This run uses the ASAP7 PDK with modified .lib files. The gates' delay, capacitance and power values were changed, so the results differ from those of the original ASAP7. The other PDK files (.lef, .gds, wire RC) are unchanged.

<file path="config.mk">
export PLATFORM = asap7
export DESIGN_NAME = mcu_core
export DESIGN_NICKNAME = d
export VERILOG_FILES = /design/src/rtl/mcu_pkg.sv /design/src/rtl/mcu_alu.sv /design/src/rtl/mcu_core.sv
export SDC_FILE = /design/constraint.sdc
export NUM_CORES = 1
export LEC_CHECK = 0
export ABC_AREA = 1
export BUFFER_PORTS_ARGS = -buffer_cell BUFx2_ASAP7_75t_R
export CAP_MARGIN = 20
export CORE_MARGIN = 1
export CORE_UTILIZATION = 40
export CORNER = TC
export CTS_CLUSTER_DIAMETER = 30
export DETAILED_ROUTE_END_ITERATION = 8
export SLEW_MARGIN = 20
export SYNTH_ARGS = -nofsm -noshare
export SYNTH_HDL_FRONTEND = slang
export SYNTH_HIERARCHICAL = 1
export SYNTH_MINIMUM_KEEP_SIZE = 0
export SYNTH_SLANG_ARGS = --single-unit
export TC_NLDM_LIB_FILES = /design/modified/asap7sc7p5t_AO_RVT_TT_nldm_211120.lib /design/modified/asap7sc7p5t_INVBUF_RVT_TT_nldm_220122.lib /design/modified/asap7sc7p5t_OA_RVT_TT_nldm_211120.lib /design/modified/asap7sc7p5t_SIMPLE_RVT_TT_nldm_211120.lib /design/modified/asap7sc7p5t_SEQ_RVT_TT_nldm_220123.lib
</file>
<file path="constraint.sdc">
# times in ps, capacitances in fF
create_clock -name clk -period 2540 [get_ports clk]
set_input_delay 635 -clock clk [delete_from_list [all_inputs] [get_ports clk]]
set_output_delay 635 -clock clk [all_outputs]
set_load 1 [all_outputs]
</file>
<file path="src/rtl/mcu_pkg.sv">
// mcu_pkg: opcodes, FSM states and instruction field positions
// shared by the mcu_core slice.
package mcu_pkg;

  localparam logic [7:0] OP_HALT = 8'h00;
  localparam logic [7:0] OP_LD   = 8'h01;
  localparam logic [7:0] OP_ST   = 8'h02;
  localparam logic [7:0] OP_LDI  = 8'h03;
  localparam logic [7:0] OP_MOV  = 8'h04;
  localparam logic [7:0] OP_ADD  = 8'h05;
  localparam logic [7:0] OP_SUB  = 8'h06;
  localparam logic [7:0] OP_AND  = 8'h07;
  localparam logic [7:0] OP_OR   = 8'h08;
  localparam logic [7:0] OP_XOR  = 8'h09;
  localparam logic [7:0] OP_SHL  = 8'h0A;
  localparam logic [7:0] OP_SHR  = 8'h0B;
  localparam logic [7:0] OP_JMP  = 8'h0C;
  localparam logic [7:0] OP_JZ   = 8'h0D;
  localparam logic [7:0] OP_JC   = 8'h0E;
  localparam logic [7:0] OP_ADC  = 8'h0F;

  localparam int OPC_LSB = 24;
  localparam int A_LSB   = 16;
  localparam int B_LSB   = 8;
  localparam int D_LSB   = 0;
  localparam int ADR_LSB = 0;
  localparam int TGT_LSB = 8;

  typedef enum logic [2:0] {
    S_FETCH,
    S_DECODE,
    S_EXEC,
    S_MEM,
    S_HALT
  } state_t;

  function automatic logic is_alu(input logic [7:0] op);
    return op inside {OP_ADD, OP_SUB, OP_AND, OP_OR,
                      OP_XOR, OP_SHL, OP_SHR, OP_ADC};
  endfunction

endpackage

</file>
<file path="src/rtl/mcu_alu.sv">
// mcu_alu: combinational datapath for mcu_core.
// Result is DATA_W bits; c is carry (add) or borrow (sub).
module mcu_alu
  import mcu_pkg::*;
#(
  parameter int DATA_W = 8
) (
  input  logic [7:0]        op,
  input  logic [DATA_W-1:0] a,
  input  logic [DATA_W-1:0] b,
  input  logic              cin,
  output logic [DATA_W-1:0] result,
  output logic              z,
  output logic              c
);

  logic [DATA_W:0] sum;
  logic            ci;

  // Operation select; shifts by >= DATA_W fall out as zero
  always_comb begin
    result = '0;
    c      = 1'b0;
    ci     = (op == OP_ADC) & cin;
    sum    = {1'b0, a} + {1'b0, b} + {{DATA_W{1'b0}}, ci};
    unique case (op)
      OP_ADD, OP_ADC: {c, result} = sum;
      OP_SUB: begin
        result = a - b;
        c      = a < b;
      end
      OP_AND: result = a & b;
      OP_OR:  result = a | b;
      OP_XOR: result = a ^ b;
      OP_SHL: result = a << b;
      OP_SHR: result = a >> b;
      default: result = '0;
    endcase
    z = (result == '0);
  end

endmodule

</file>
<file path="src/rtl/mcu_core.sv">
// mcu_core: multi-cycle register CPU with waited memory port.
// MCU_CARRY_EN adds the C flag, JC and ADC.
module mcu_core
  import mcu_pkg::*;
#(
  parameter int DATA_W = 8,
  parameter int ADDR_W = 16,
  parameter int NREGS  = 16
) (
  input  logic              clk,
  input  logic              rst,
  output logic [ADDR_W-1:0] mem_addr,
  output logic              mem_rd,
  output logic              mem_wr,
  output logic [DATA_W-1:0] mem_wdata,
  input  logic [DATA_W-1:0] mem_rdata,
  input  logic              mem_ready,
  output logic              halted,
  output logic              illegal,
  output logic [ADDR_W-1:0] pc
);

  localparam int IW = $clog2(NREGS);

  state_t            state;
  logic [1:0]        beat;
  logic [31:0]       ir;
  logic              z_q;
  logic [DATA_W-1:0] rf [NREGS];

  logic [7:0]        opc;
  logic [IW-1:0]     ia, ib, id;
  logic [DATA_W-1:0] ra, rb;
  logic [ADDR_W-1:0] daddr, tgt, pc4, npc;
  logic              legal, take, mem_op;
  logic              cin;
  logic [DATA_W-1:0] alu_res;
  logic              alu_z, alu_c;

`ifdef MCU_CARRY_EN
  logic c_q;
  assign cin = c_q;
`else
  logic unused_c;
  assign cin      = 1'b0;
  assign unused_c = alu_c;
`endif

  assign opc    = ir[OPC_LSB +: 8];
  assign ia     = ir[A_LSB +: IW];
  assign ib     = ir[B_LSB +: IW];
  assign id     = ir[D_LSB +: IW];
  assign ra     = rf[ia];
  assign rb     = rf[ib];
  assign daddr  = ir[ADR_LSB +: ADDR_W];
  assign tgt    = ir[TGT_LSB +: ADDR_W];
  assign pc4    = pc + ADDR_W'(4);
  assign npc    = take ? tgt : pc4;
  assign mem_op = (opc == OP_LD) | (opc == OP_ST);

  // Opcode legality and branch resolution
  always_comb begin
`ifdef MCU_CARRY_EN
    legal = opc <= OP_ADC;
    take  = (opc == OP_JMP) | ((opc == OP_JZ) & z_q)
          | ((opc == OP_JC) & c_q);
`else
    legal = opc <= OP_JZ;
    take  = (opc == OP_JMP) | ((opc == OP_JZ) & z_q);
`endif
  end

  mcu_alu #(.DATA_W(DATA_W)) u_alu (
    .op     (opc),
    .a      (ra),
    .b      (rb),
    .cin    (cin),
    .result (alu_res),
    .z      (alu_z),
    .c      (alu_c)
  );

  // Control FSM, bus requests, register file and flags
  always_ff @(posedge clk or posedge rst) begin
    if (rst) begin
      state     <= S_FETCH;
      beat      <= '0;
      ir        <= '0;
      pc        <= '0;
      mem_addr  <= '0;
      mem_rd    <= 1'b0;
      mem_wr    <= 1'b0;
      mem_wdata <= '0;
      halted    <= 1'b0;
      illegal   <= 1'b0;
      z_q       <= 1'b0;
`ifdef MCU_CARRY_EN
      c_q       <= 1'b0;
`endif
      for (int i = 0; i < NREGS; i++) rf[i] <= '0;
    end else begin
      unique case (state)
        S_FETCH: begin
          if (!mem_rd) begin
            mem_rd   <= 1'b1;
            mem_addr <= pc;
            beat     <= '0;
          end else if (mem_ready) begin
            ir   <= {ir[23:0], mem_rdata[7:0]};
            beat <= beat + 2'd1;
            if (beat == 2'd3) begin
              mem_rd <= 1'b0;
              state  <= S_DECODE;
            end else begin
              mem_addr <= mem_addr + ADDR_W'(1);
            end
          end
        end
        S_DECODE: begin
          if (!legal || opc == OP_HALT) begin
            halted  <= 1'b1;
            illegal <= !legal;
            state   <= S_HALT;
          end else begin
            state <= S_EXEC;
          end
        end
        S_EXEC: begin
          unique case (1'b1)
            is_alu(opc): begin
              rf[id] <= alu_res;
              z_q    <= alu_z;
`ifdef MCU_CARRY_EN
              if (opc inside {OP_ADD, OP_SUB, OP_ADC})
                c_q <= alu_c;
`endif
            end
            (opc == OP_LDI): rf[ia] <= DATA_W'(ir[B_LSB +: 8]);
            (opc == OP_MOV): rf[ia] <= rb;
            (opc == OP_LD): begin
              mem_rd   <= 1'b1;
              mem_addr <= daddr;
              state    <= S_MEM;
            end
            (opc == OP_ST): begin
              mem_wr    <= 1'b1;
              mem_addr  <= daddr;
              mem_wdata <= ra;
              state     <= S_MEM;
            end
            default: ;
          endcase
          if (!mem_op) begin
            pc       <= npc;
            mem_addr <= npc;
            mem_rd   <= 1'b1;
            beat     <= '0;
            state    <= S_FETCH;
          end
        end
        S_MEM: begin
          if (mem_ready) begin
            if (opc == OP_LD) begin
              rf[ia] <= mem_rdata;
              z_q    <= (mem_rdata == '0);
            end
            mem_wr   <= 1'b0;
            mem_rd   <= 1'b1;
            mem_addr <= pc4;
            pc       <= pc4;
            beat     <= '0;
            state    <= S_FETCH;
          end
        end
        S_HALT: ;
        default: state <= S_FETCH;
      endcase
    end
  end

endmodule

</file>
<file path="asap7_excerpts/config.mk">
# Some lines of asap7/config.mk
# The design's config.mk overrides what is set with ?=.
export DONT_USE_CELLS          = *x1p*_ASAP7* *xp*_ASAP7*
export DONT_USE_CELLS          += SDF* ICG*
export IO_PLACER_H             ?= M4
export IO_PLACER_V             ?= M5
export PLACE_DENSITY ?= 0.60
export MIN_ROUTING_LAYER       ?= M2
export MIN_CLK_ROUTING_LAYER   ?= M4
export MAX_ROUTING_LAYER       ?= M7
</file>
<file path="asap7_excerpts/tech.lef">
# Some lines of asap7/lef/asap7_tech_1x_201209.lef
LAYER M1
  TYPE ROUTING ;
  DIRECTION VERTICAL ;
  PITCH 0.036 ;
  WIDTH 0.018 ;
END M1
LAYER M2
  TYPE ROUTING ;
  DIRECTION HORIZONTAL ;
  WIDTH 0.018 ;
  PITCH 0.045 0.036 ;
END M2
LAYER M3
  TYPE ROUTING ;
  DIRECTION VERTICAL ;
  PITCH 0.036 ;
  WIDTH 0.018 ;
END M3
LAYER M4
  TYPE ROUTING ;
  DIRECTION HORIZONTAL ;
  PITCH 0.048 ;
  WIDTH 0.024 ;
END M4
LAYER M5
  TYPE ROUTING ;
  DIRECTION VERTICAL ;
  PITCH 0.048 ;
  WIDTH 0.024 ;
END M5
LAYER M6
  TYPE ROUTING ;
  DIRECTION HORIZONTAL ;
  PITCH 0.064 ;
  WIDTH 0.032 ;
END M6
LAYER M7
  TYPE ROUTING ;
  DIRECTION VERTICAL ;
  PITCH 0.064 ;
  WIDTH 0.032 ;
  TYPE ROUTING ;
  DIRECTION VERTICAL ;
END M7
# Some lines of asap7/lef/asap7sc7p5t_28_R_1x_220121a.lef
SITE asap7sc7p5t
  CLASS CORE ;
  SIZE 0.054 BY 0.270 ;
END asap7sc7p5t
</file>
<file path="asap7_excerpts/setRC.tcl">
# Some lines of asap7/setRC.tcl
# Resistance in kohm and capacitance in fF, per um of wire. Final timing uses extracted values instead.
set_layer_rc -layer M2 -resistance 4.62311E-02 -capacitance 1.84542E-01
set_layer_rc -layer M3 -resistance 3.63251E-02 -capacitance 1.53955E-01
set_layer_rc -layer M4 -resistance 2.03083E-02 -capacitance 1.89434E-01
set_layer_rc -layer M5 -resistance 1.93005E-02 -capacitance 1.71593E-01
set_layer_rc -layer M6 -resistance 1.18619E-02 -capacitance 1.76146E-01
set_layer_rc -layer M7 -resistance 1.25311E-02 -capacitance 1.47030E-01
set_wire_rc -signal -resistance 3.23151E-02 -capacitance 1.73323E-01
set_wire_rc -clock -resistance 5.13971E-02 -capacitance 1.44549E-01
</file>
<file path="asap7_excerpts/modified/cells.lib">
/* Modified .lib (not the original ASAP7 values) */
/* An excerpt, not the whole library; the values are the modified ones that the flow read. It holds,
   for a selection of cell families, the type with the most total area after synthesis of run 1. It
   also covers part of the worst setup path after layout of run 1. Delay tables are given for some
   arcs of that path, cut to the rows and columns near its slews and loads. Of an arc's conditions,
   only those that set its delay on the path are kept. Further tables are examples, with their first
   few index points only. Units and nominal conditions, the same in each file, are given once.
   Everything else is left out. */
/* /design/modified/asap7sc7p5t_AO_RVT_TT_nldm_211120.lib (modified) */
library (asap7sc7p5t_AO_RVT_TT_nldm_211120) {
  delay_model : table_lookup;
  capacitive_load_unit (1,ff);
  leakage_power_unit : "1pW";
  time_unit : "1ps";
  voltage_unit : "1V";
  input_threshold_pct_fall : 50;
  input_threshold_pct_rise : 50;
  nom_voltage : 0.7;
  output_threshold_pct_fall : 50;
  output_threshold_pct_rise : 50;
  slew_lower_threshold_pct_fall : 10;
  slew_lower_threshold_pct_rise : 10;
  slew_upper_threshold_pct_fall : 90;
  slew_upper_threshold_pct_rise : 90;
  lu_table_template (delay_template_7x7_x1) {
    variable_1 : input_net_transition;
    variable_2 : total_output_net_capacitance;
  }
  power_lut_template (power_template_7x7_x1) {
    variable_1 : input_transition_time;
    variable_2 : total_output_net_capacitance;
  }
  cell (AOI21x1_ASAP7_75t_R) {
    area : 0.11664;
    leakage_power () {
      value : 147.272;
    }
    pin (Y) {
      direction : output;
      function : "(!A1 * !B) + (!A2 * !B)";
      timing () {
        related_pin : "A1";
        timing_sense : negative_unate;
        timing_type : combinational;
        cell_rise (delay_template_7x7_x1) {
          index_1 ("20, 40, 80");
          index_2 ("0.36, 0.72, 1.44");
          values ( \
            "14.3039, 16.6146, 20.7773", \
            "17.6707, 20.4972, 25.4478", \
            "22.2415, 25.9539, 32.3253" \
          );
        }
      }
      internal_power () {
        related_pin : "B";
        when : "(!A1 * !A2)";
        rise_power (power_template_7x7_x1) {
          index_1 ("5, 10");
          index_2 ("0.36, 0.72, 1.44");
          values ( \
            "0.263803, 0.267908, 0.272917", \
            "0.257828, 0.262934, 0.267552" \
          );
        }
      }
    }
    pin (A1) {
      direction : input;
      capacitance : 1.42403;
      rise_capacitance : 1.4065;
      fall_capacitance : 1.42403;
    }
    pin (A2) {
      direction : input;
      capacitance : 1.23301;
      rise_capacitance : 1.23301;
      fall_capacitance : 1.23196;
    }
    pin (B) {
      direction : input;
      capacitance : 1.45199;
      rise_capacitance : 1.45199;
      fall_capacitance : 1.44947;
    }
  }
}
/* /design/modified/asap7sc7p5t_INVBUF_RVT_TT_nldm_220122.lib (modified) */
library (asap7sc7p5t_INVBUF_RVT_TT_nldm_211120) {
  lu_table_template (delay_template_7x7_x1) {
    variable_1 : input_net_transition;
    variable_2 : total_output_net_capacitance;
  }
  cell (BUFx2_ASAP7_75t_R) {
    area : 0.0729;
    leakage_power () {
      value : 143.247;
    }
    pin (Y) {
      direction : output;
      function : "A";
    }
    pin (A) {
      direction : input;
      capacitance : 0.726619;
      rise_capacitance : 0.726619;
      fall_capacitance : 0.726553;
    }
  }
  cell (BUFx3_ASAP7_75t_R) {
    area : 0.08748;
    pin (Y) {
      direction : output;
      function : "A";
      timing () {
        related_pin : "A";
        timing_sense : positive_unate;
        timing_type : combinational;
        cell_fall (delay_template_7x7_x1) {
          index_1 ("10, 20");
          index_2 ("5.76, 11.52, 23.04, 46.08");
          values ( \
            "29.1883, 37.1954, 52.4323, 82.5186", \
            "33.5674, 41.3713, 56.5942, 86.6488" \
          );
        }
      }
    }
    pin (A) {
      direction : input;
      capacitance : 0.856242;
      rise_capacitance : 0.856242;
      fall_capacitance : 0.85621;
    }
  }
  cell (INVx1_ASAP7_75t_R) {
    area : 0.04374;
    leakage_power () {
      value : 76.7382;
    }
    pin (Y) {
      direction : output;
      function : "!A";
      timing () {
        related_pin : "A";
        timing_sense : negative_unate;
        timing_type : combinational;
        cell_fall (delay_template_7x7_x1) {
          index_1 ("5, 10, 20");
          index_2 ("0.72, 1.44");
          values ( \
            "8.64746, 12.0906", \
            "11.1067, 14.6298", \
            "14.5528, 19.259" \
          );
        }
      }
    }
    pin (A) {
      direction : input;
      capacitance : 0.929892;
      rise_capacitance : 0.929892;
      fall_capacitance : 0.92947;
    }
  }
}
/* /design/modified/asap7sc7p5t_OA_RVT_TT_nldm_211120.lib (modified) */
library (asap7sc7p5t_OA_RVT_TT_nldm_211120) {
  lu_table_template (delay_template_7x7_x1) {
    variable_1 : input_net_transition;
    variable_2 : total_output_net_capacitance;
  }
  power_lut_template (power_template_7x7_x1) {
    variable_1 : input_transition_time;
    variable_2 : total_output_net_capacitance;
  }
  cell (OAI21x1_ASAP7_75t_R) {
    area : 0.11664;
    leakage_power () {
      value : 106.465;
    }
    pin (Y) {
      direction : output;
      function : "(!A1 * !A2) + (!B)";
      timing () {
        related_pin : "B";
        timing_sense : negative_unate;
        timing_type : combinational;
        when : "(!A1 * A2)";
        cell_rise (delay_template_7x7_x1) {
          index_1 ("10, 20, 40, 80");
          index_2 ("0.72, 1.44");
          values ( \
            "9.04701, 10.9782", \
            "11.9719, 14.609", \
            "15.9254, 19.6825", \
            "21.3011, 26.5233" \
          );
        }
      }
      internal_power () {
        related_pin : "B";
        when : "(!A1 * A2)";
        rise_power (power_template_7x7_x1) {
          index_1 ("5, 10, 20");
          index_2 ("0.72, 1.44");
          values ( \
            "0.43182, 0.436458", \
            "0.419242, 0.427642", \
            "0.413776, 0.416231" \
          );
        }
      }
    }
    pin (A1) {
      direction : input;
      capacitance : 1.24589;
      rise_capacitance : 1.24589;
      fall_capacitance : 1.2287;
    }
    pin (A2) {
      direction : input;
      capacitance : 1.0668;
      rise_capacitance : 1.0668;
      fall_capacitance : 1.06671;
    }
    pin (B) {
      direction : input;
      capacitance : 1.40077;
      rise_capacitance : 1.39838;
      fall_capacitance : 1.40077;
    }
  }
}
/* /design/modified/asap7sc7p5t_SIMPLE_RVT_TT_nldm_211120.lib (modified) */
library (asap7sc7p5t_SIMPLE_RVT_TT_nldm_211120) {
  lu_table_template (delay_template_7x7_x1) {
    variable_1 : input_net_transition;
    variable_2 : total_output_net_capacitance;
  }
  cell (AND2x2_ASAP7_75t_R) {
    area : 0.08748;
    leakage_power () {
      value : 110.842;
    }
    pin (Y) {
      direction : output;
      function : "(A * B)";
      timing () {
        related_pin : "A";
        timing_sense : positive_unate;
        timing_type : combinational;
        cell_rise (delay_template_7x7_x1) {
          index_1 ("5, 10");
          index_2 ("1.44, 2.88");
          values ( \
            "26.0967, 30.9089", \
            "27.7235, 32.5212" \
          );
        }
      }
    }
    pin (A) {
      direction : input;
      capacitance : 0.647657;
      rise_capacitance : 0.647657;
      fall_capacitance : 0.629938;
    }
    pin (B) {
      direction : input;
      capacitance : 0.705271;
      rise_capacitance : 0.704874;
      fall_capacitance : 0.705271;
    }
  }
  cell (FAx1_ASAP7_75t_R) {
    area : 0.20412;
    leakage_power () {
      value : 299.186;
    }
    pin (CON) {
      direction : output;
      function : "(!A * !B) + (!A * !CI) + (!B * !CI)";
      timing () {
        related_pin : "CI";
        timing_sense : negative_unate;
        timing_type : combinational;
        when : "(!A * B)";
        cell_rise (delay_template_7x7_x1) {
          index_1 ("40, 80");
          index_2 ("0.72, 1.44, 2.88, 5.76");
          values ( \
            "27.4189, 33.093, 43.7139, 64.7796", \
            "35.75, 43.3939, 56.0081, 77.2646" \
          );
        }
      }
    }
    pin (SN) {
      direction : output;
      function : "(A * B * !CI) + (A * !B * CI) + (!A * B * CI) + (!A * !B * !CI)";
    }
    pin (A) {
      direction : input;
      capacitance : 2.02793;
      rise_capacitance : 2.02385;
      fall_capacitance : 2.02793;
    }
    pin (B) {
      direction : input;
      capacitance : 2.21635;
      rise_capacitance : 2.2154;
      fall_capacitance : 2.21635;
    }
    pin (CI) {
      direction : input;
      capacitance : 1.65885;
      rise_capacitance : 1.65645;
      fall_capacitance : 1.65885;
    }
  }
  cell (NAND2x1_ASAP7_75t_R) {
    area : 0.08748;
    leakage_power () {
      value : 83.0243;
    }
    pin (Y) {
      direction : output;
      function : "(!A) + (!B)";
    }
    pin (A) {
      direction : input;
      capacitance : 1.49518;
      rise_capacitance : 1.49518;
      fall_capacitance : 1.4405;
    }
    pin (B) {
      direction : input;
      capacitance : 1.4954;
      rise_capacitance : 1.49315;
      fall_capacitance : 1.4954;
    }
  }
  cell (NAND2x2_ASAP7_75t_R) {
    area : 0.1458;
    pin (Y) {
      direction : output;
      function : "(!A) + (!B)";
      timing () {
        related_pin : "A";
        timing_sense : negative_unate;
        timing_type : combinational;
        cell_rise (delay_template_7x7_x1) {
          index_1 ("40, 80");
          index_2 ("23.04, 46.08");
          values ( \
            "114.145, 192.993", \
            "140.571, 218.426" \
          );
        }
      }
    }
    pin (A) {
      direction : input;
      capacitance : 2.9023;
      rise_capacitance : 2.9023;
      fall_capacitance : 2.78979;
    }
    pin (B) {
      direction : input;
      capacitance : 3.07968;
      rise_capacitance : 3.07759;
      fall_capacitance : 3.07968;
    }
  }
  cell (NOR2x1_ASAP7_75t_R) {
    area : 0.08748;
    leakage_power () {
      value : 99.296;
    }
    pin (Y) {
      direction : output;
      function : "(!A * !B)";
      timing () {
        related_pin : "B";
        timing_sense : negative_unate;
        timing_type : combinational;
        cell_rise (delay_template_7x7_x1) {
          index_1 ("10, 20, 40");
          index_2 ("0.72, 1.44");
          values ( \
            "12.3361, 16.1663", \
            "15.5929, 20.098", \
            "19.908, 25.9257" \
          );
        }
      }
    }
    pin (A) {
      direction : input;
      capacitance : 1.24169;
      rise_capacitance : 1.19504;
      fall_capacitance : 1.24169;
    }
    pin (B) {
      direction : input;
      capacitance : 1.2613;
      rise_capacitance : 1.2613;
      fall_capacitance : 1.25824;
    }
  }
  cell (OR2x2_ASAP7_75t_R) {
    area : 0.08748;
    pin (Y) {
      direction : output;
      function : "(A) + (B)";
      timing () {
        related_pin : "B";
        timing_sense : positive_unate;
        timing_type : combinational;
        cell_rise (delay_template_7x7_x1) {
          index_1 ("20, 40");
          index_2 ("1.44, 2.88");
          values ( \
            "22.703, 26.0349", \
            "28.2218, 31.625" \
          );
        }
      }
    }
    pin (A) {
      direction : input;
      capacitance : 0.643531;
      rise_capacitance : 0.629232;
      fall_capacitance : 0.643531;
    }
    pin (B) {
      direction : input;
      capacitance : 0.66137;
      rise_capacitance : 0.66137;
      fall_capacitance : 0.65984;
    }
  }
  cell (OR3x1_ASAP7_75t_R) {
    area : 0.08748;
    leakage_power () {
      value : 83.9685;
    }
    pin (Y) {
      direction : output;
      function : "(A) + (B) + (C)";
    }
    pin (A) {
      direction : input;
      capacitance : 0.751216;
      rise_capacitance : 0.751216;
      fall_capacitance : 0.748553;
    }
    pin (B) {
      direction : input;
      capacitance : 0.702389;
      rise_capacitance : 0.688014;
      fall_capacitance : 0.702389;
    }
    pin (C) {
      direction : input;
      capacitance : 0.702752;
      rise_capacitance : 0.687036;
      fall_capacitance : 0.702752;
    }
  }
  cell (TIEHIx1_ASAP7_75t_R) {
    area : 0.04374;
    leakage_power () {
      value : 0.885601;
    }
    pin (H) {
      direction : output;
      function : "1";
    }
  }
  cell (XNOR2x2_ASAP7_75t_R) {
    area : 0.16038;
    pin (Y) {
      direction : output;
      function : "(A * B) + (!A * !B)";
      timing () {
        related_pin : "A";
        timing_sense : negative_unate;
        timing_type : combinational;
        when : "!B";
        cell_fall (delay_template_7x7_x1) {
          index_1 ("40, 80");
          index_2 ("1.44, 2.88");
          values ( \
            "66.5285, 72.104", \
            "76.5768, 82.1313" \
          );
        }
      }
    }
    pin (A) {
      direction : input;
      capacitance : 1.20609;
      rise_capacitance : 1.20081;
      fall_capacitance : 1.20609;
    }
    pin (B) {
      direction : input;
      capacitance : 1.16603;
      rise_capacitance : 1.16603;
      fall_capacitance : 1.03635;
    }
  }
  cell (XOR2x2_ASAP7_75t_R) {
    area : 0.16038;
    leakage_power () {
      value : 224.937;
    }
    pin (Y) {
      direction : output;
      function : "(A * !B) + (!A * B)";
    }
    pin (A) {
      direction : input;
      capacitance : 1.14184;
      rise_capacitance : 1.04054;
      fall_capacitance : 1.14184;
    }
    pin (B) {
      direction : input;
      capacitance : 1.20532;
      rise_capacitance : 1.20532;
      fall_capacitance : 1.19578;
    }
  }
}
/* /design/modified/asap7sc7p5t_SEQ_RVT_TT_nldm_220123.lib (modified) */
library (asap7sc7p5t_SEQ_RVT_TT_nldm_220123) {
  lu_table_template (delay_template_7x7) {
    variable_1 : input_net_transition;
    variable_2 : total_output_net_capacitance;
  }
  power_lut_template (passive_power_template_7x1) {
    variable_1 : input_transition_time;
  }
  cell (DFFASRHQNx1_ASAP7_75t_R) {
    area : 0.37908;
    leakage_power () {
      value : 418.405;
    }
    pin (QN) {
      direction : output;
      function : "IQN";
      timing () {
        related_pin : "CLK";
        timing_sense : non_unate;
        timing_type : rising_edge;
        cell_rise (delay_template_7x7) {
          index_1 ("10, 20, 40");
          index_2 ("5.76, 11.52, 23.04");
          values ( \
            "120.449, 156.624, 225.169", \
            "125.454, 161.659, 229.971", \
            "133.765, 169.934, 238.48" \
          );
        }
      }
    }
    pin (CLK) {
      direction : input;
      capacitance : 0.467528;
      rise_capacitance : 0.467528;
      fall_capacitance : 0.465707;
      internal_power () {
        when : "(!D * !RESETN * !SETN * !QN)";
        rise_power (passive_power_template_7x1) {
          index_1 ("5, 10");
          values ( \
            "0.248323, 0.24562" \
          );
        }
      }
    }
    pin (D) {
      direction : input;
      capacitance : 0.567296;
      rise_capacitance : 0.567296;
      fall_capacitance : 0.564343;
    }
    pin (RESETN) {
      direction : input;
      capacitance : 0.747188;
      rise_capacitance : 0.747188;
      fall_capacitance : 0.744697;
    }
    pin (SETN) {
      direction : input;
      capacitance : 1.09024;
      rise_capacitance : 1.08801;
      fall_capacitance : 1.09024;
    }
    ff (IQN,IQNN) {
      clear : "!SETN";
      clocked_on : "CLK";
      next_state : "!D";
      preset : "!RESETN";
    }
  }
}
</file>
The following results are with the modified .lib, not the original.
Yosys cells after proc, flatten, opt, wreduce, memory -nomap -nowiden
Cells that the tools add are included.
{"block": "totals", "elab_cells": 162, "reg_bits": 210}
{"block": "op_classes", "n_shift": 2, "n_reduce_logical": 24, "magnitude_cmp": 6, "bitwise": 10, "n_mux": 56, "n_eq_ne": 32, "n_addsub": 5}
{"cell": "bitwise mux 128 bit", "n": 4}
{"cell": "case mux 128 bit (3 select lines)", "n": 1}
{"cell": "two-way mux 128 bit", "n": 2}
{"cell": "case mux 128 bit (2 select lines)", "n": 1}
{"cell": "two-way mux 16 bit", "n": 8}
{"cell": "binary-select mux 8 bit (select 4 bit)", "n": 2}
{"cell": "demux 8 bit (select 4 bit)", "n": 2}
{"cell": "== test 8 x 4 -> 1 bit (second input constant)", "n": 7}
{"cell": "case mux 8 bit (7 select lines)", "n": 1}
{"cell": "two-way mux 8 bit", "n": 6}
{"cell": "case mux 16 bit (3 select lines)", "n": 1}
{"cell": "== test 8 x 3 -> 1 bit (second input constant)", "n": 4}
{"cell": "case mux 16 bit (2 select lines)", "n": 1}
{"cell": "zero test 8 bit", "n": 3}
{"cell": "two-way mux 3 bit", "n": 7}
{"cell": "adder 16 x 1 -> 16 bit (second input constant)", "n": 1}
{"cell": "adder 16 x 3 -> 16 bit (second input constant)", "n": 1}
{"cell": "== test 8 x 2 -> 1 bit (second input constant)", "n": 2}
{"cell": "inequality test 2 bit (second input constant)", "n": 8}
{"cell": "greater-or-equal comparator 5 bit (second input constant)", "n": 3}
{"cell": "NOT 4 -> 5 bit", "n": 3}
{"cell": "case mux 3 bit (5 select lines)", "n": 1}
{"cell": "inequality test 3 bit (second input constant)", "n": 4}
{"cell": "AND reduction 3 bit", "n": 4}
{"cell": "other kinds (36)", "n": 58}

Longest topological paths before layout
Gate-level depths: netlist of run 1.
{"block": "logic_depth", "ltp_word": 9, "mapped_depth": 27, "ltp_nobuf": 23}

Hierarchy
Netlist of run 1, hierarchy kept.
{"mod": "mcu_core", "cells_each": 2956, "area_per_inst_um2": 354.804, "seq_area_each_um2": 79.607, "instances": 1}
{"mod": "mcu_alu", "cells_each": 308, "area_per_inst_um2": 32.032, "seq_area_each_um2": 0.000, "instances": 1}

Worst setup path before layout of run 1
OpenSTA, ideal clock, no wires.
{"block": "synth_path", "kind": "register to register", "from": "reg ir[17]", "to": "reg rf[39] (netlist name)", "setup_ps": 42.7, "setup_slack_ps": 1432.5, "arrival_time_ps": 1064.8, "stages_incl_launch_ff": 26, "cell_sequence": "DFFASRHQNx1 INVx5 NAND2x2 BUFx2 OAI22x1 OA211x2 OR4x1 INVx1 NAND2x1 FAx1 OA21x2 OAI21x1 NAND2x1 AOI22x1 FAx1 XNOR2x2 NOR2x1 AOI211x1 OAI21x1 OR2x2 INVx1 BUFx2 OR3x1 OAI21x1 OAI21x1 AOI21x1"}
{"block": "synth_via", "elab_chain_len": 9, "word_cells_on_any_way": 25, "classes_between": "add/sub (2); order compare (2); shift (2); mux (14); bitwise (4); reduce/logical (1)"}
{"item": "from (decl)", "line_no": "mcu_core.sv:27", "text": "logic [31:0] ir;"}
{"item": "from (signal assigned)", "line_no": "mcu_core.sv:109", "text": "ir <= {ir[23:0], mem_rdata[7:0]};"}
{"item": "NOT 4 -> 5 bit (not written as such) (*)", "line_no": "mcu_core.sv:53", "text": "assign ra = rf[ia];"}
{"item": "binary-select mux 8 bit (select 4 bit) (*)", "line_no": "mcu_core.sv:53"}
{"item": "two-way mux 8 bit (not written as such) (*) (2 in a row)", "line_no": "mcu_core.sv:53"}
{"item": "via ra[0]", "line_no": "mcu_core.sv:33", "text": "logic [DATA_W-1:0] ra, rb;"}
{"item": "subtractor 8 bit (tied with other cells)", "line_no": "mcu_alu.sv:29", "text": "result = a - b;"}
{"item": "case mux 8 bit (7 select lines) (*)", "line_no": "mcu_alu.sv:26", "text": "unique case (op)"}
{"item": "via alu_res[7]", "line_no": "mcu_core.sv:37", "text": "logic [DATA_W-1:0] alu_res;"}
{"item": "bitwise mux 128 bit (*)", "line_no": "mcu_core.sv:131", "text": "rf[id] <= alu_res;"}
{"item": "case mux 128 bit (3 select lines) (*)", "line_no": "mcu_core.sv:129", "text": "unique case (1'b1)"}
{"item": "case mux 128 bit (2 select lines) (*)", "line_no": "mcu_core.sv:102", "text": "unique case (state)"}
{"item": "to (signal, indexed assignment)", "line_no": "mcu_core.sv:131"}
{"item": "to (signal, indexed assignment)", "line_no": "mcu_core.sv:138", "text": "(opc == OP_LDI): rf[ia] <= DATA_W'(ir[B_LSB +: 8]);"}
{"item": "to (signal, indexed assignment)", "line_no": "mcu_core.sv:139", "text": "(opc == OP_MOV): rf[ia] <= rb;"}
{"item": "to (decl)", "line_no": "mcu_core.sv:29", "text": "logic [DATA_W-1:0] rf [NREGS];"}
The timed path passes the listed nets; every way through them passes the cells marked *. The select of a mux whose other input is x is not followed.
A chain may end at the register's enable or synchronous reset.

Worst setup path in the final report of run 1
{"block": "layout_path", "from": "reg ir[16]", "to": "reg rf[87] (netlist name)"}
The elaborated chain is that of the path after synthesis.

Cells and area after synthesis of run 1, for the excerpt's cell types
{"lib_cell": "DFFASRHQNx1", "n": 210, "area_um2": 79.607}
{"lib_cell": "OAI21x1", "n": 517, "area_um2": 60.303}
{"lib_cell": "AOI21x1", "n": 305, "area_um2": 35.575}
{"lib_cell": "NOR2x1", "n": 256, "area_um2": 22.395}
{"lib_cell": "AND2x2", "n": 214, "area_um2": 18.721}
{"lib_cell": "OR3x1", "n": 204, "area_um2": 17.846}
{"lib_cell": "BUFx2", "n": 168, "area_um2": 12.247}
{"lib_cell": "INVx1", "n": 243, "area_um2": 10.629}
{"lib_cell": "NAND2x1", "n": 98, "area_um2": 8.573}
{"lib_cell": "BUFx3", "n": 71, "area_um2": 6.211}
{"lib_cell": "OR2x2", "n": 62, "area_um2": 5.424}
{"lib_cell": "XOR2x2", "n": 18, "area_um2": 2.887}
{"lib_cell": "NAND2x2", "n": 15, "area_um2": 2.187}
{"lib_cell": "XNOR2x2", "n": 7, "area_um2": 1.123}
{"lib_cell": "FAx1", "n": 5, "area_um2": 1.021}
{"lib_cell": "TIEHIx1", "n": 1, "area_um2": 0.044}
{"lib_cell": "types not in the excerpt (32)", "n": 870, "area_um2": 102.045}
{"lib_cell": "total", "n": 3264, "area_um2": 386.837}

Slew, load and delay along the final worst setup path of run 1
With extracted wires. A load is pins plus wire; the timer also models wire resistance, so a delay can differ from the table's value at that load.
{"block": "layout_launch", "kind": "register to register", "launch_clk_at_ps": 114.6}
{"lib_cell": "DFFASRHQNx1", "pins": "CLK->QN", "edges": "rise->rise", "wire_delay_in_ps": 0.0, "in_slew_ps": 23.7, "fanout": 7, "load_fF": 10.64, "cell_delay_ps": 157.3, "out_arrival_ps": 271.8}
{"lib_cell": "INVx3", "pins": "A->Y", "edges": "rise->fall", "wire_delay_in_ps": 0.9, "in_slew_ps": 161.5, "fanout": 4, "load_fF": 5.21, "cell_delay_ps": 48.1, "out_arrival_ps": 320.8}
{"lib_cell": "NAND2x2", "pins": "A->Y", "edges": "fall->rise", "wire_delay_in_ps": 0.3, "in_slew_ps": 61.7, "fanout": 14, "load_fF": 24.06, "cell_delay_ps": 124.5, "out_arrival_ps": 445.7}
{"lib_cell": "BUFx3", "pins": "A->Y", "edges": "rise->rise", "wire_delay_in_ps": 9.6, "in_slew_ps": 218.3, "fanout": 23, "load_fF": 39.44, "cell_delay_ps": 113.6, "out_arrival_ps": 568.9}
{"lib_cell": "OAI22x1", "pins": "A1->Y", "edges": "rise->fall", "wire_delay_in_ps": 9.2, "in_slew_ps": 159.0, "fanout": 1, "load_fF": 0.60, "cell_delay_ps": 35.2, "out_arrival_ps": 613.3}
{"lib_cell": "OA211x2", "pins": "A2->Y", "edges": "fall->fall", "wire_delay_in_ps": 0.0, "in_slew_ps": 42.1, "fanout": 1, "load_fF": 3.11, "cell_delay_ps": 56.2, "out_arrival_ps": 669.6}
{"lib_cell": "OR4x1", "pins": "D->Y", "edges": "fall->fall", "wire_delay_in_ps": 0.7, "in_slew_ps": 27.0, "fanout": 5, "load_fF": 9.33, "cell_delay_ps": 71.3, "out_arrival_ps": 741.6}
{"lib_cell": "INVx1", "pins": "A->Y", "edges": "fall->rise", "wire_delay_in_ps": 3.7, "in_slew_ps": 77.6, "fanout": 4, "load_fF": 3.80, "cell_delay_ps": 61.9, "out_arrival_ps": 807.2}
{"lib_cell": "NAND2x1", "pins": "B->Y", "edges": "rise->fall", "wire_delay_in_ps": 0.1, "in_slew_ps": 75.3, "fanout": 1, "load_fF": 1.75, "cell_delay_ps": 38.9, "out_arrival_ps": 846.2}
{"lib_cell": "FAx1", "pins": "CI->CON", "edges": "fall->rise", "wire_delay_in_ps": 0.1, "in_slew_ps": 48.3, "fanout": 2, "load_fF": 2.49, "cell_delay_ps": 43.2, "out_arrival_ps": 889.5}
{"lib_cell": "OA21x2", "pins": "B->Y", "edges": "rise->rise", "wire_delay_in_ps": 0.1, "in_slew_ps": 69.4, "fanout": 1, "load_fF": 1.47, "cell_delay_ps": 40.2, "out_arrival_ps": 929.9}
{"lib_cell": "OAI21x1", "pins": "A1->Y", "edges": "rise->fall", "wire_delay_in_ps": 0.2, "in_slew_ps": 17.0, "fanout": 3, "load_fF": 3.58, "cell_delay_ps": 22.3, "out_arrival_ps": 952.3}
{"lib_cell": "[2 not listed]"}
{"lib_cell": "FAx1", "pins": "CI->CON", "edges": "fall->rise", "wire_delay_in_ps": 0.2, "in_slew_ps": 43.0, "fanout": 1, "load_fF": 1.34, "cell_delay_ps": 33.0, "out_arrival_ps": 1055.3}
{"lib_cell": "XNOR2x2", "pins": "A->Y", "edges": "rise->fall", "wire_delay_in_ps": 0.1, "in_slew_ps": 49.5, "fanout": 1, "load_fF": 1.32, "cell_delay_ps": 68.4, "out_arrival_ps": 1123.8}
{"lib_cell": "NOR2x1", "pins": "B->Y", "edges": "fall->rise", "wire_delay_in_ps": 0.1, "in_slew_ps": 18.3, "fanout": 1, "load_fF": 1.41, "cell_delay_ps": 19.2, "out_arrival_ps": 1143.1}
{"lib_cell": "AOI211x1", "pins": "C->Y", "edges": "rise->fall", "wire_delay_in_ps": 0.1, "in_slew_ps": 34.3, "fanout": 1, "load_fF": 1.57, "cell_delay_ps": 24.2, "out_arrival_ps": 1167.4}
{"lib_cell": "OAI21x1", "pins": "B->Y", "edges": "fall->rise", "wire_delay_in_ps": 0.1, "in_slew_ps": 47.6, "fanout": 1, "load_fF": 1.11, "cell_delay_ps": 19.1, "out_arrival_ps": 1186.7}
{"lib_cell": "OR2x2", "pins": "B->Y", "edges": "rise->rise", "wire_delay_in_ps": 0.2, "in_slew_ps": 30.9, "fanout": 2, "load_fF": 1.78, "cell_delay_ps": 26.4, "out_arrival_ps": 1213.3}
{"lib_cell": "INVx1", "pins": "A->Y", "edges": "rise->fall", "wire_delay_in_ps": 0.1, "in_slew_ps": 12.7, "fanout": 1, "load_fF": 0.92, "cell_delay_ps": 13.1, "out_arrival_ps": 1226.5}
{"lib_cell": "BUFx3", "pins": "A->Y", "edges": "fall->fall", "wire_delay_in_ps": 0.0, "in_slew_ps": 13.9, "fanout": 16, "load_fF": 21.71, "cell_delay_ps": 48.7, "out_arrival_ps": 1275.2}
{"lib_cell": "OR3x1", "pins": "B->Y", "edges": "fall->fall", "wire_delay_in_ps": 8.4, "in_slew_ps": 74.3, "fanout": 1, "load_fF": 1.42, "cell_delay_ps": 44.5, "out_arrival_ps": 1328.0}
{"lib_cell": "OAI21x1", "pins": "B->Y", "edges": "fall->rise", "wire_delay_in_ps": 0.1, "in_slew_ps": 20.2, "fanout": 1, "load_fF": 1.34, "cell_delay_ps": 14.3, "out_arrival_ps": 1342.4}
{"lib_cell": "OAI21x1", "pins": "A1->Y", "edges": "rise->fall", "wire_delay_in_ps": 0.1, "in_slew_ps": 53.6, "fanout": 1, "load_fF": 1.45, "cell_delay_ps": 20.9, "out_arrival_ps": 1363.4}
{"lib_cell": "AOI21x1", "pins": "A1->Y", "edges": "fall->rise", "wire_delay_in_ps": 0.1, "in_slew_ps": 51.6, "fanout": 1, "load_fF": 0.68, "cell_delay_ps": 21.7, "out_arrival_ps": 1385.1}
{"block": "layout_capture", "arrival_time_ps": 1385.2, "required_time_ps": 2619.9, "setup_slack_ps": 1234.7}

The following results are with the modified .lib, not the original.
==> run metrics, run 1 <==
timing startpoint of the critical path=ir[16]; power density relative to cell area=about 2300 nW/um2; run status=completed; Area Growth Syn to Fin=4.10%; leakage power of the design=about 380 nW; Gate Count Post-Synth=between 3,000 and 4,000; post-route ant nets=0; CTS tree=done; number of buffer cells added on primary ports=between 50 and 60; count of endpoints failing setup in the final report=0; final critical path time including I/O delays and setup=about 1300 ps; average cell area after synthesis=between 0.1 and 0.15 um2; final worst-path cycle share=between 50% and 60%; clock transition at the registers of the reported paths=~24 ps; setup repair after global routing missed its margin=no; width of the die=33.1 um; drc violations=0; Hold WC Path Type=reg2reg; Max-Cap Viols=0; diodes inserted=0; Starting DRT DRC Count=584; global placer's final weighted congestion=a little over 0.6; area of the placeable core=954 um2; CTS H-tree lvls=1; post-placement cell area=between 300 and 400 um2; detailed placement HPWL=~8000 um; worst ir drop on vdd=0.912 mV; worst slew margin relative to its limit=between 10% and 20%; M3 Resource Use GR=about a quarter; fraction of final layout cells sized beyond drive strength 1=approximately a quarter; post-CTS setup repair buffer count=0; worst clock skew=~11 ps; CTS buffer count=14; GRT Total Usage=between 10% and 20%; GRT Max-Usage Layer=M2; Pins Over Slew Limit=0; Worst setup EP type=flop; via total after detailed routing=32,207; Hold Buf Count CTS=0; fill cell total of the finished layout=a little over 5,000; launch point of the worst reg-to-reg path=ir[16]; Hold Crit Start=beat[1]; aggregate negative setup slack=0 ps; required time worst endpoint=2620 ps; count of yosys warnings during synthesis=33; Total Wirelength=~12,000 um; number of I/O pins=55; average wire per standard cell=3.36 um; critical path arrival=1385 ps; largest driver fanout on the critical path=23; DIE AREA=approximately 1100 um2; number of detailed-routing iterations run before antenna repair=4; nets=3,381; post-route cell area=402 um2; pin count of the biggest net entering global routing=94; Longest Clk Path Bufs=3; GR Util M2=between 30% and 40%; worst slew pin tran=around 270 ps; number of clock sinks=210; Vias/cell=8.81; M4 Resource Use GR=4.26%; summed instance area of the synthesized netlist=about 390 um2; post-cts gate resize count=0; global-route wire length before repair=about 18,000 um; most common cell after layout, fill and taps aside=OAI21x1; type of origin of the critical path=flop; achievable clock frequency=766 MHz; number of global-route vias before repair=about 27,000; Die Span Y=roughly 33 um; commonest cells after routing, fill and taps aside=OAI21x1 (517), AOI21x1 (305), OA21x2 (284), NOR2x1 (255), INVx1 (243); endpoints failing hold=0; starting utilization of the core area=around two fifths; Cell Rows=between 100 and 150; library cell used as clock root buffer=BUFx8; Worst-Skew Late Latency=about 110 ps; aggregate global routing overflow=0; critical path start-end classification=reg2reg
## per-layer routing
layer,up-vias,routed length [um]
M3,2490,5930
M5,2,321
M6,0,4
M4,247,1740
M1,11236,-
M2,18232,4290
M7,-,0
## registers in the layout (all words and copies together) (netlist names)
signal,count
pc,16
ir,32
state,3
beat,2
mem_wdata,8
mem_rd,1
halted,1
illegal,1
mem_wr,1
rf,128
z_q,1
mem_addr,16
## final timing paths
check	slack, ps	to	depth (start not counted)
worst max-delay path	1235	rf[87]	25
worst min-delay path	98	beat[1]	1
worst max register to register	1235	rf[87]	25
worst min register to register	98	beat[1]	1
max in group asynchronous	1675	rf[82]	6
min in group asynchronous	533	ir[29]	2
## metrics by stage
step	setup WS, ps	utilization [%]	cells	hold slack (ps)	total power [mW]
after floorplan	1080	-	3467	91.3	0.750
after global placement	1216	41.2	3618	97.9	0.844
after detailed placement	1210	41.2	3620	97.0	0.846
after CTS	1266	41.7	3641	97.4	0.919
after global routing	1219	42.1	3656	101	0.954
final	1235	42.1	3656	98.2	0.934
## worst max-delay path, stage by stage, from the launching register on
cell,delay [ps]
DFFASRHQNx1,157
INVx3,48
NAND2x2,125
BUFx3,114
OAI22x1,35
OA211x2,56
OR4x1,71
INVx1,62
NAND2x1,39
FAx1,43
OA21x2,40
OAI21x1,22
NAND2x1,42
AOI22x1,28
FAx1,33
XNOR2x2,68
NOR2x1,19
AOI211x1,24
OAI21x1,19
OR2x2,26
INVx1,13
BUFx3,49
OR3x1,44
OAI21x1,14
OAI21x1,21
AOI21x1,22
## area by class of cell
cell class                 count  area (um2)  share of cell area, %
clock inverter                 5       0.306                 0.0761
tie                          211        9.23                   2.30
inverter                     277        13.1                   3.26
tap                          286        8.34                   2.07
multi-input combinational   2496         270                   67.3
timing repair buffer         155        16.7                   4.14
sequential                   210        79.6                   19.8
clock buffer                  16        4.45                   1.11
## report_power, final
part	switching [mW]	leakage (nW)	total, mW	internal, mW
Sequential	0.0322	58.5	0.137	0.105
Combinational	0.471	313	0.722	0.251
Clock	0.0425	7.69	0.0746	0.0321
Total	0.545	379	0.934	0.388
No activity file was read; power rests on OpenSTA's default activity.
==> run 2, diff against run 1 <==
==> constraint.sdc (replaced) <==
# times in ps, capacitances in fF
create_clock -name clk -period 1207 [get_ports clk]
set_input_delay 301.75 -clock clk [delete_from_list [all_inputs] [get_ports clk]]
set_output_delay 301.75 -clock clk [all_outputs]
set_load 1 [all_outputs]
The following results are with the modified .lib, not the original.
==> run 2 against run 1 <==
  * Sequential share of layout area down 0.11 points
  * Non-clock buffer count rose by 13
  * Sequential power grew 110%
  * Maximum frequency is 11% higher
  * Cell count rose by 0.44%
  * Final area rose by 0.56%
  * Clock-buffer cell count down 1
  * Largest power group unchanged
  * Clock skew increased by 3.8 ps
  * Wire length rose by 1.8%
==> run metrics, run 2 (synthesized netlist as in run 1, its figures left out) <==
final worst-path cycle share=97.7% (+46 points); width of the die=33.1 um (unchanged); Die Span Y=33.1 um (unchanged); count of endpoints failing setup in the final report=0 (unchanged); critical path arrival=1262 ps (-124 ps); GRT Max-Usage Layer=M2; Final Core Density=42.4% (+0.24 points); number of detailed-routing iterations run before antenna repair=4 (unchanged); aggregate negative setup slack=0 ps (unchanged); fraction of final layout cells sized beyond drive strength 1=26.6% (+0.29 points); number of buffer cells added on primary ports=54 (unchanged); Final Non-Filler Cells=3,672 (+0.44%); post-cts gate resize count=0 (unchanged); achievable clock frequency=848 MHz (+11%); pin count of the biggest net entering global routing=86 (-8.5%); CTS buffer count=14 (unchanged); M3 Resource Use GR=26.4% (+0.12 points); Max-Cap Viols=0 (unchanged); leakage power of the design=383 nW (+1.0%); largest driver fanout on the critical path=46 (+100%); Hold Buf Count CTS=0 (unchanged); Area Growth Syn to Fin=4.68%; endpoints failing hold=0 (unchanged); diodes inserted=0 (unchanged); most common cell after layout, fill and taps aside=OAI21x1; Pins Over Slew Limit=0 (unchanged); slowest library cell on the worst path=DFFASRHQNx1; Cell Rows=114 (unchanged); Vias/cell=8.86 (+0.57%); global-route wire length before repair=17,700 um (+1.0%); worst ir drop on vdd=2.61 mV (+190%); post-route ant nets=0 (unchanged); via total after detailed routing=32,532 (+1.0%); type of origin of the critical path=flop; critical path start-end classification=reg2reg; Top Family by Delay on Critical Path=buffers and inverters; DIE AREA=1090 um2 (unchanged); area of the placeable core=954 um2 (unchanged); peak per-stage delay on the critical path=120 ps (-37 ps); number of clock sinks=210 (unchanged); number of flip-flops in the largest register=128 (unchanged); required time worst endpoint=1290 ps (-1330 ps); final critical path time including I/O delays and setup=1179 ps (-127 ps); library cell used as clock root buffer=BUFx8; worst slew pin tran=270 ps (-2.65 ps); number of I/O pins=55 (unchanged); Total Wirelength=12,500 um (+1.8%); detailed-routed wire length on M3=6060 um (+2.2%); number of global-route vias before repair=26,663 (-1.6%); aggregate global routing overflow=0 (unchanged); largest registers ranked by flip-flop count=rf: 128 flops, ir: 32 flops; GR Util M2=31.5% (+0.99 points); Longest Clk Path Bufs=3 (unchanged); Biggest register=rf; M4 Resource Use GR=3.91% (-0.35 points); worst slew margin relative to its limit=15.8% (+0.83 points); fill cell total of the finished layout=5,099 (-1.7%); Starting DRT DRC Count=578 (-1.0%); total instance count after detailed placement=3,633 (+0.36%); nets=3,394 (+0.38%); CTS tree=done; number of buffer and inverter stages on the critical path=5 (unchanged); M2 routed wirelength after detailed routing=4480 um (+4.4%); starting utilization of the core area=40.5% (unchanged); CTS H-tree lvls=1 (unchanged); detailed placement HPWL=8400 um (+3.9%); Worst setup EP type=flop; setup repair after global routing missed its margin=no; commonest cells after routing, fill and taps aside=OAI21x1 (517), AOI21x1 (305), OA21x2 (284), NOR2x1 (255), INVx1 (245); Hold WC Path Type=reg2reg; M4 wire len=1670 um (-3.9%); GRT Total Usage=13.2% (+0.17 points); global placer's final weighted congestion=0.624 (+1.9%); clock transition at the registers of the reported paths=23 ps (about the same); power density relative to cell area=4880 nW/um2 (+110%); drc violations=0 (unchanged); run status=completed; crit path cell chain=BUFx6f > BUFx24 > BUFx3 > AND2x2 > AOI211x1 > NOR2x1 > NOR2x1 > OR2x2 > XNOR2x2 > NAND2x1 > AOI22x1 > FAx1 > XNOR2x2 > NOR2x1 > AOI211x1 > OAI21x1 > OR2x2 > INVx1 > BUFx6f > OR3x1 > OAI21x1 > OAI21x1 > AOI21x1; worst clock skew=14.8 ps (+3.81 ps); Worst-Skew Late Latency=120 ps (+6 ps); post-CTS setup repair buffer count=0 (unchanged); average wire per standard cell=3.41 um (+1.4%)
## run 2: metrics by stage
stage / hold WS (ps) / power (mW) / worst slack, ps / instance area, um2
global placement: 96.1 / 1.77 / 98.0 / 395
global route: 98.5 / 2.02 / 25.8 / 404
detailed placement: 96.1 / 1.78 / 88.7 / 395
CTS: 95.3 / 1.94 / 83.2 / 400
floorplan: 91.3 / 1.58 / 80.7 / 395
finish: 95.7 / 1.97 / 28.4 / 404
## run 2: cell type report
cell class / instances / area, um2 / area share, %
tap: 286 / 8.34 / 2.06
inverter: 277 / 13.1 / 3.24
clock inverter: 9 / 0.889 / 0.220
tie: 211 / 9.23 / 2.28
timing repair buffer: 168 / 18.3 / 4.52
sequential: 210 / 79.6 / 19.7
clock buffer: 15 / 4.49 / 1.11
multi-input combinational: 2496 / 270 / 66.9
## run 2: final timing paths
path,start,to,slack (ps),cells after the start
worst max-delay path,ir[8],rf[79],28,23
worst min-delay path,beat[1],beat[1],96,1
worst max register to register,ir[8],rf[79],28,23
worst min register to register,beat[1],beat[1],96,1
max in group asynchronous,rst,rf[101],779,4
min in group asynchronous,rst,halted,206,2
## run 2: power by group
part	leakage [nW]	switching, mW	internal [mW]
clock network	8.61	0.0954	0.0723
logic	316	0.984	0.533
registers	58.5	0.0662	0.221
total	383	1.15	0.827
## run 2: metal layers
| metal | up-vias | share of wire (%) |
|---|---|---|
| M7 | - | 0 |
| M6 | 0 | 0 |
| M5 | 0 | 2.4 |
| M4 | 232 | 13 |
| M3 | 2584 | 48 |
| M2 | 18449 | 36 |
| M1 | 11267 | - |
==> run 3, diff against run 2 <==
--- a/config.mk
+++ b/config.mk
@@ -13,7 +13,7 @@
 export CORNER = TC
 export CTS_CLUSTER_DIAMETER = 30
 export DETAILED_ROUTE_END_ITERATION = 8
-export SLEW_MARGIN = 20
+export RECOVER_POWER = 50
 export SYNTH_ARGS = -nofsm -noshare
 export SYNTH_HDL_FRONTEND = slang
 export SYNTH_HIERARCHICAL = 1
The following results are with the modified .lib, not the original.
==> run 3 against run 2 <==
  * The run now ends with max-capacitance violations, max-slew violations unresolved
  * Cell count shrank 0.41%
  * Critical path depth grew 1
  * Sequential power is essentially flat
  * Setup slack lost 6.6 ps
  * Hold slack gained 0.091 ps
  * Sequential cell count is the same
  * Global-route usage is the same
  * Combinational power is essentially flat
  * Die area is the same
  * Largest cell class unchanged
  * Largest power group unchanged
==> run metrics, run 3 (synthesized netlist as in run 1, its figures left out) <==
switching portion of total power=58.2% (+0.11 points); number of flip-flops in the largest register=128 (unchanged); Hold Buf Count CTS=0 (unchanged); Top Family by Delay on Critical Path=simple AND/OR/NAND/NOR gates; Total Wirelength=12,500 um (about the same); most common cell after layout, fill and taps aside=OAI21x1; violated checks=max-capacitance violations, max-slew violations; Psw=1.14 mW (-0.21%); run status=complete, but fails checks; worst slew margin relative to its limit=-103% (-120 points); worst clock skew=15.2 ps (+0.322 ps); DIE AREA=1090 um2 (unchanged); slowest library cell on the worst path=DFFASRHQNx1; cell depth of the worst flop-to-flop path=24 (+4.3%); endpoint of the worst hold-timing path=beat[1]; Cell Rows=114 (unchanged); commonest cells after routing, fill and taps aside=OAI21x1 (517), AOI21x1 (305), OA21x2 (284), NOR2x1 (255), INVx1 (248); aggregate negative setup slack=0 ps (unchanged); final critical path time including I/O delays and setup=1185 ps (+6.59 ps); setup slack after placement=88.7 ps (unchanged); average wire per standard cell=3.42 um (+0.40%); sequential share of power=14.7% (about the same); area of the placeable core=954 um2 (unchanged); largest registers ranked by flip-flop count=rf: 128 flops, ir: 32 flops; via total after detailed routing=32,554 (+0.068%); Crit path top cell by count=OAI21x1; number of global-route vias before repair=26,663 (unchanged); Longest Clk Path Bufs=3 (unchanged); setup repair after global routing missed its margin=no; CTS buffer count=14 (unchanged); Hold WC Path Type=reg2reg; nets=3,379 (-0.44%); Die Span Y=33.1 um (unchanged); setup slack of the critical path after layout=21.8 ps (-6.59 ps); peak per-stage delay on the critical path=120 ps (about the same); number of I/O pins=55 (unchanged); Hold Crit Start=beat[1]; Comb power frac=76.8% (about the same); global placer's final weighted congestion=0.624 (unchanged); M2 routed wirelength after detailed routing=4480 um (unchanged); count of endpoints failing setup in the final report=0 (unchanged); final worst-path cycle share=98.2% (+0.55 points); worst hold slack=95.8 ps (+0.0914 ps); crit path cell chain=BUFx6f > AND2x2 > AOI211x1 > NOR2x1 > NOR2x1 > OR2x2 > INVx1 > FAx1 > OA21x2 > OAI21x1 > NAND2x1 > AOI22x1 > FAx1 > XNOR2x2 > NOR2x1 > AOI211x1 > OAI21x1 > OR2x2 > INVx1 > BUFx6f > OR3x1 > OAI21x1 > OAI21x1 > AOI21x1; R2R Path End=rf[7]; Biggest register=rf; instance count along the most critical hold path=1 (unchanged); fill cell total of the finished layout=5,109 (+0.20%); Worst setup EP type=flop; starting utilization of the core area=40.5% (unchanged); diodes inserted=0 (unchanged); achievable clock frequency=844 MHz (-0.56%); number of detailed-routing iterations run before antenna repair=5 (+1); number of buffer cells added on primary ports=54 (unchanged); width of the die=33.1 um (unchanged); post-CTS setup repair buffer count=0 (unchanged); Worst-Skew Late Latency=121 ps (about the same); fraction of final layout cells sized beyond drive strength 1=26.2% (-0.42 points); detailed-routed wire length on M3=6060 um (about the same); Area Growth Syn to Fin=3.51%; drc violations=0 (unchanged); worst ir drop on vdd=2.62 mV (+0.57%); CTS tree=done; number of clock sinks=210 (unchanged); Internal Dissipation=0.821 mW (-0.65%); pin count of the biggest net entering global routing=86 (unchanged); Vias/cell=8.90 (+0.48%); type of origin of the critical path=flop; Pins Over Slew Limit=201 (+201); slack of the worst reg-to-reg path=22 ps (-7 ps); largest driver fanout on the critical path=85 (+85%); critical path arrival=1268 ps (+6 ps); CTS H-tree lvls=1 (unchanged); post-route ant nets=0 (unchanged); critical path start-end classification=reg2reg; global-route wire length before repair=17,700 um (unchanged); number of buffer and inverter stages on the critical path=4 (-1); detailed placement HPWL=8400 um (unchanged); post-cts gate resize count=0 (unchanged); endpoints failing hold=0 (unchanged); required time worst endpoint=1290 ps (about the same); Starting DRT DRC Count=616 (+6.6%); worst slew pin tran=649 ps (+379 ps); Total Power Consumption=1.97 mW (-0.39%); launch point of the worst reg-to-reg path=ir[8]; library cell used as clock root buffer=BUFx8; M4 wire len=1680 um (+0.30%); clock transition at the registers of the reported paths=24 ps (about the same); Max-Cap Viols=1 (+1); GRT Total Usage=13.2% (unchanged); leakage power of the design=370 nW (-3.4%); aggregate global routing overflow=0 (unchanged); power density relative to cell area=4910 nW/um2 (+0.73%); share of total power in the clock network=8.5% (about the same)
## run 3: cell count changes in the layout (fill, tap and decap cells not counted), sizes merged
cell  before  now
BUF      183  168
## run 3: layer usage
layer  global-route usage (%)  vias up
M7                          0        -
M6                          0        0
M5                       2.27        2
M4                       3.91      214
M3                       26.4     2546
M2                       31.5    18556
M1                          -    11236
## run 3: layout make-up
type / count / area [um2] / area share, %
Clock buffer: 15 / 4.49 / 1.12
Clock inverter: 9 / 0.889 / 0.222
Inverter: 277 / 13.0 / 3.26
Multi-Input combinational cell: 2496 / 270 / 67.6
Sequential cell: 210 / 79.6 / 19.9
Tap cell: 286 / 8.34 / 2.09
Tie cell: 211 / 9.23 / 2.31
Timing Repair Buffer: 153 / 13.9 / 3.46
## run 3: worst max path at each step
stage / startpoint / end / slack, ps / cells past startpoint
after detailed placement: ir[17] / rf[55] / 89 / 22
after global routing: ir[8] / rf[79] / 36 / 23
after CTS: ir[17] / rf[79] / 83 / 23
after global placement: ir[17] / rf[63] / 98 / 22
after floorplan: rst / beat[0] / 81 / 1
final: ir[8] / rf[7] / 22 / 24
## run 3: worst reg2reg max path, stage by stage (launching register included)
cell	delay, ps
DFFASRHQNx1	120
BUFx6f	69
AND2x2	172
AOI211x1	26
NOR2x1	29
NOR2x1	37
OR2x2	52
INVx1	49
FAx1	47
OA21x2	40
OAI21x1	23
NAND2x1	45
AOI22x1	28
FAx1	33
XNOR2x2	69
NOR2x1	20
AOI211x1	24
OAI21x1	18
OR2x2	26
INVx1	62
BUFx6f	56
OR3x1	43
OAI21x1	15
OAI21x1	25
AOI21x1	19
## run 3: per-stage QoR
step / instances / area [um2] / utilization, %
finish: 3657 / 400 / 41.9
global route: 3657 / 400 / 41.9
CTS: 3657 / 400 / 41.9
detailed placement: 3633 / 395 / 41.4
global placement: 3633 / 395 / 41.4
floorplan: 3467 / 395 / -
## run 3: power by group through the flow
stage	logic [mW]	clock network, mW	registers (mW)
after floorplan	1.30	0	0.279
final	1.51	0.168	0.288
after global placement	1.48	0	0.291
after detailed placement	1.48	0	0.291
after CTS	1.49	0.169	0.286
after global routing	1.54	0.175	0.290
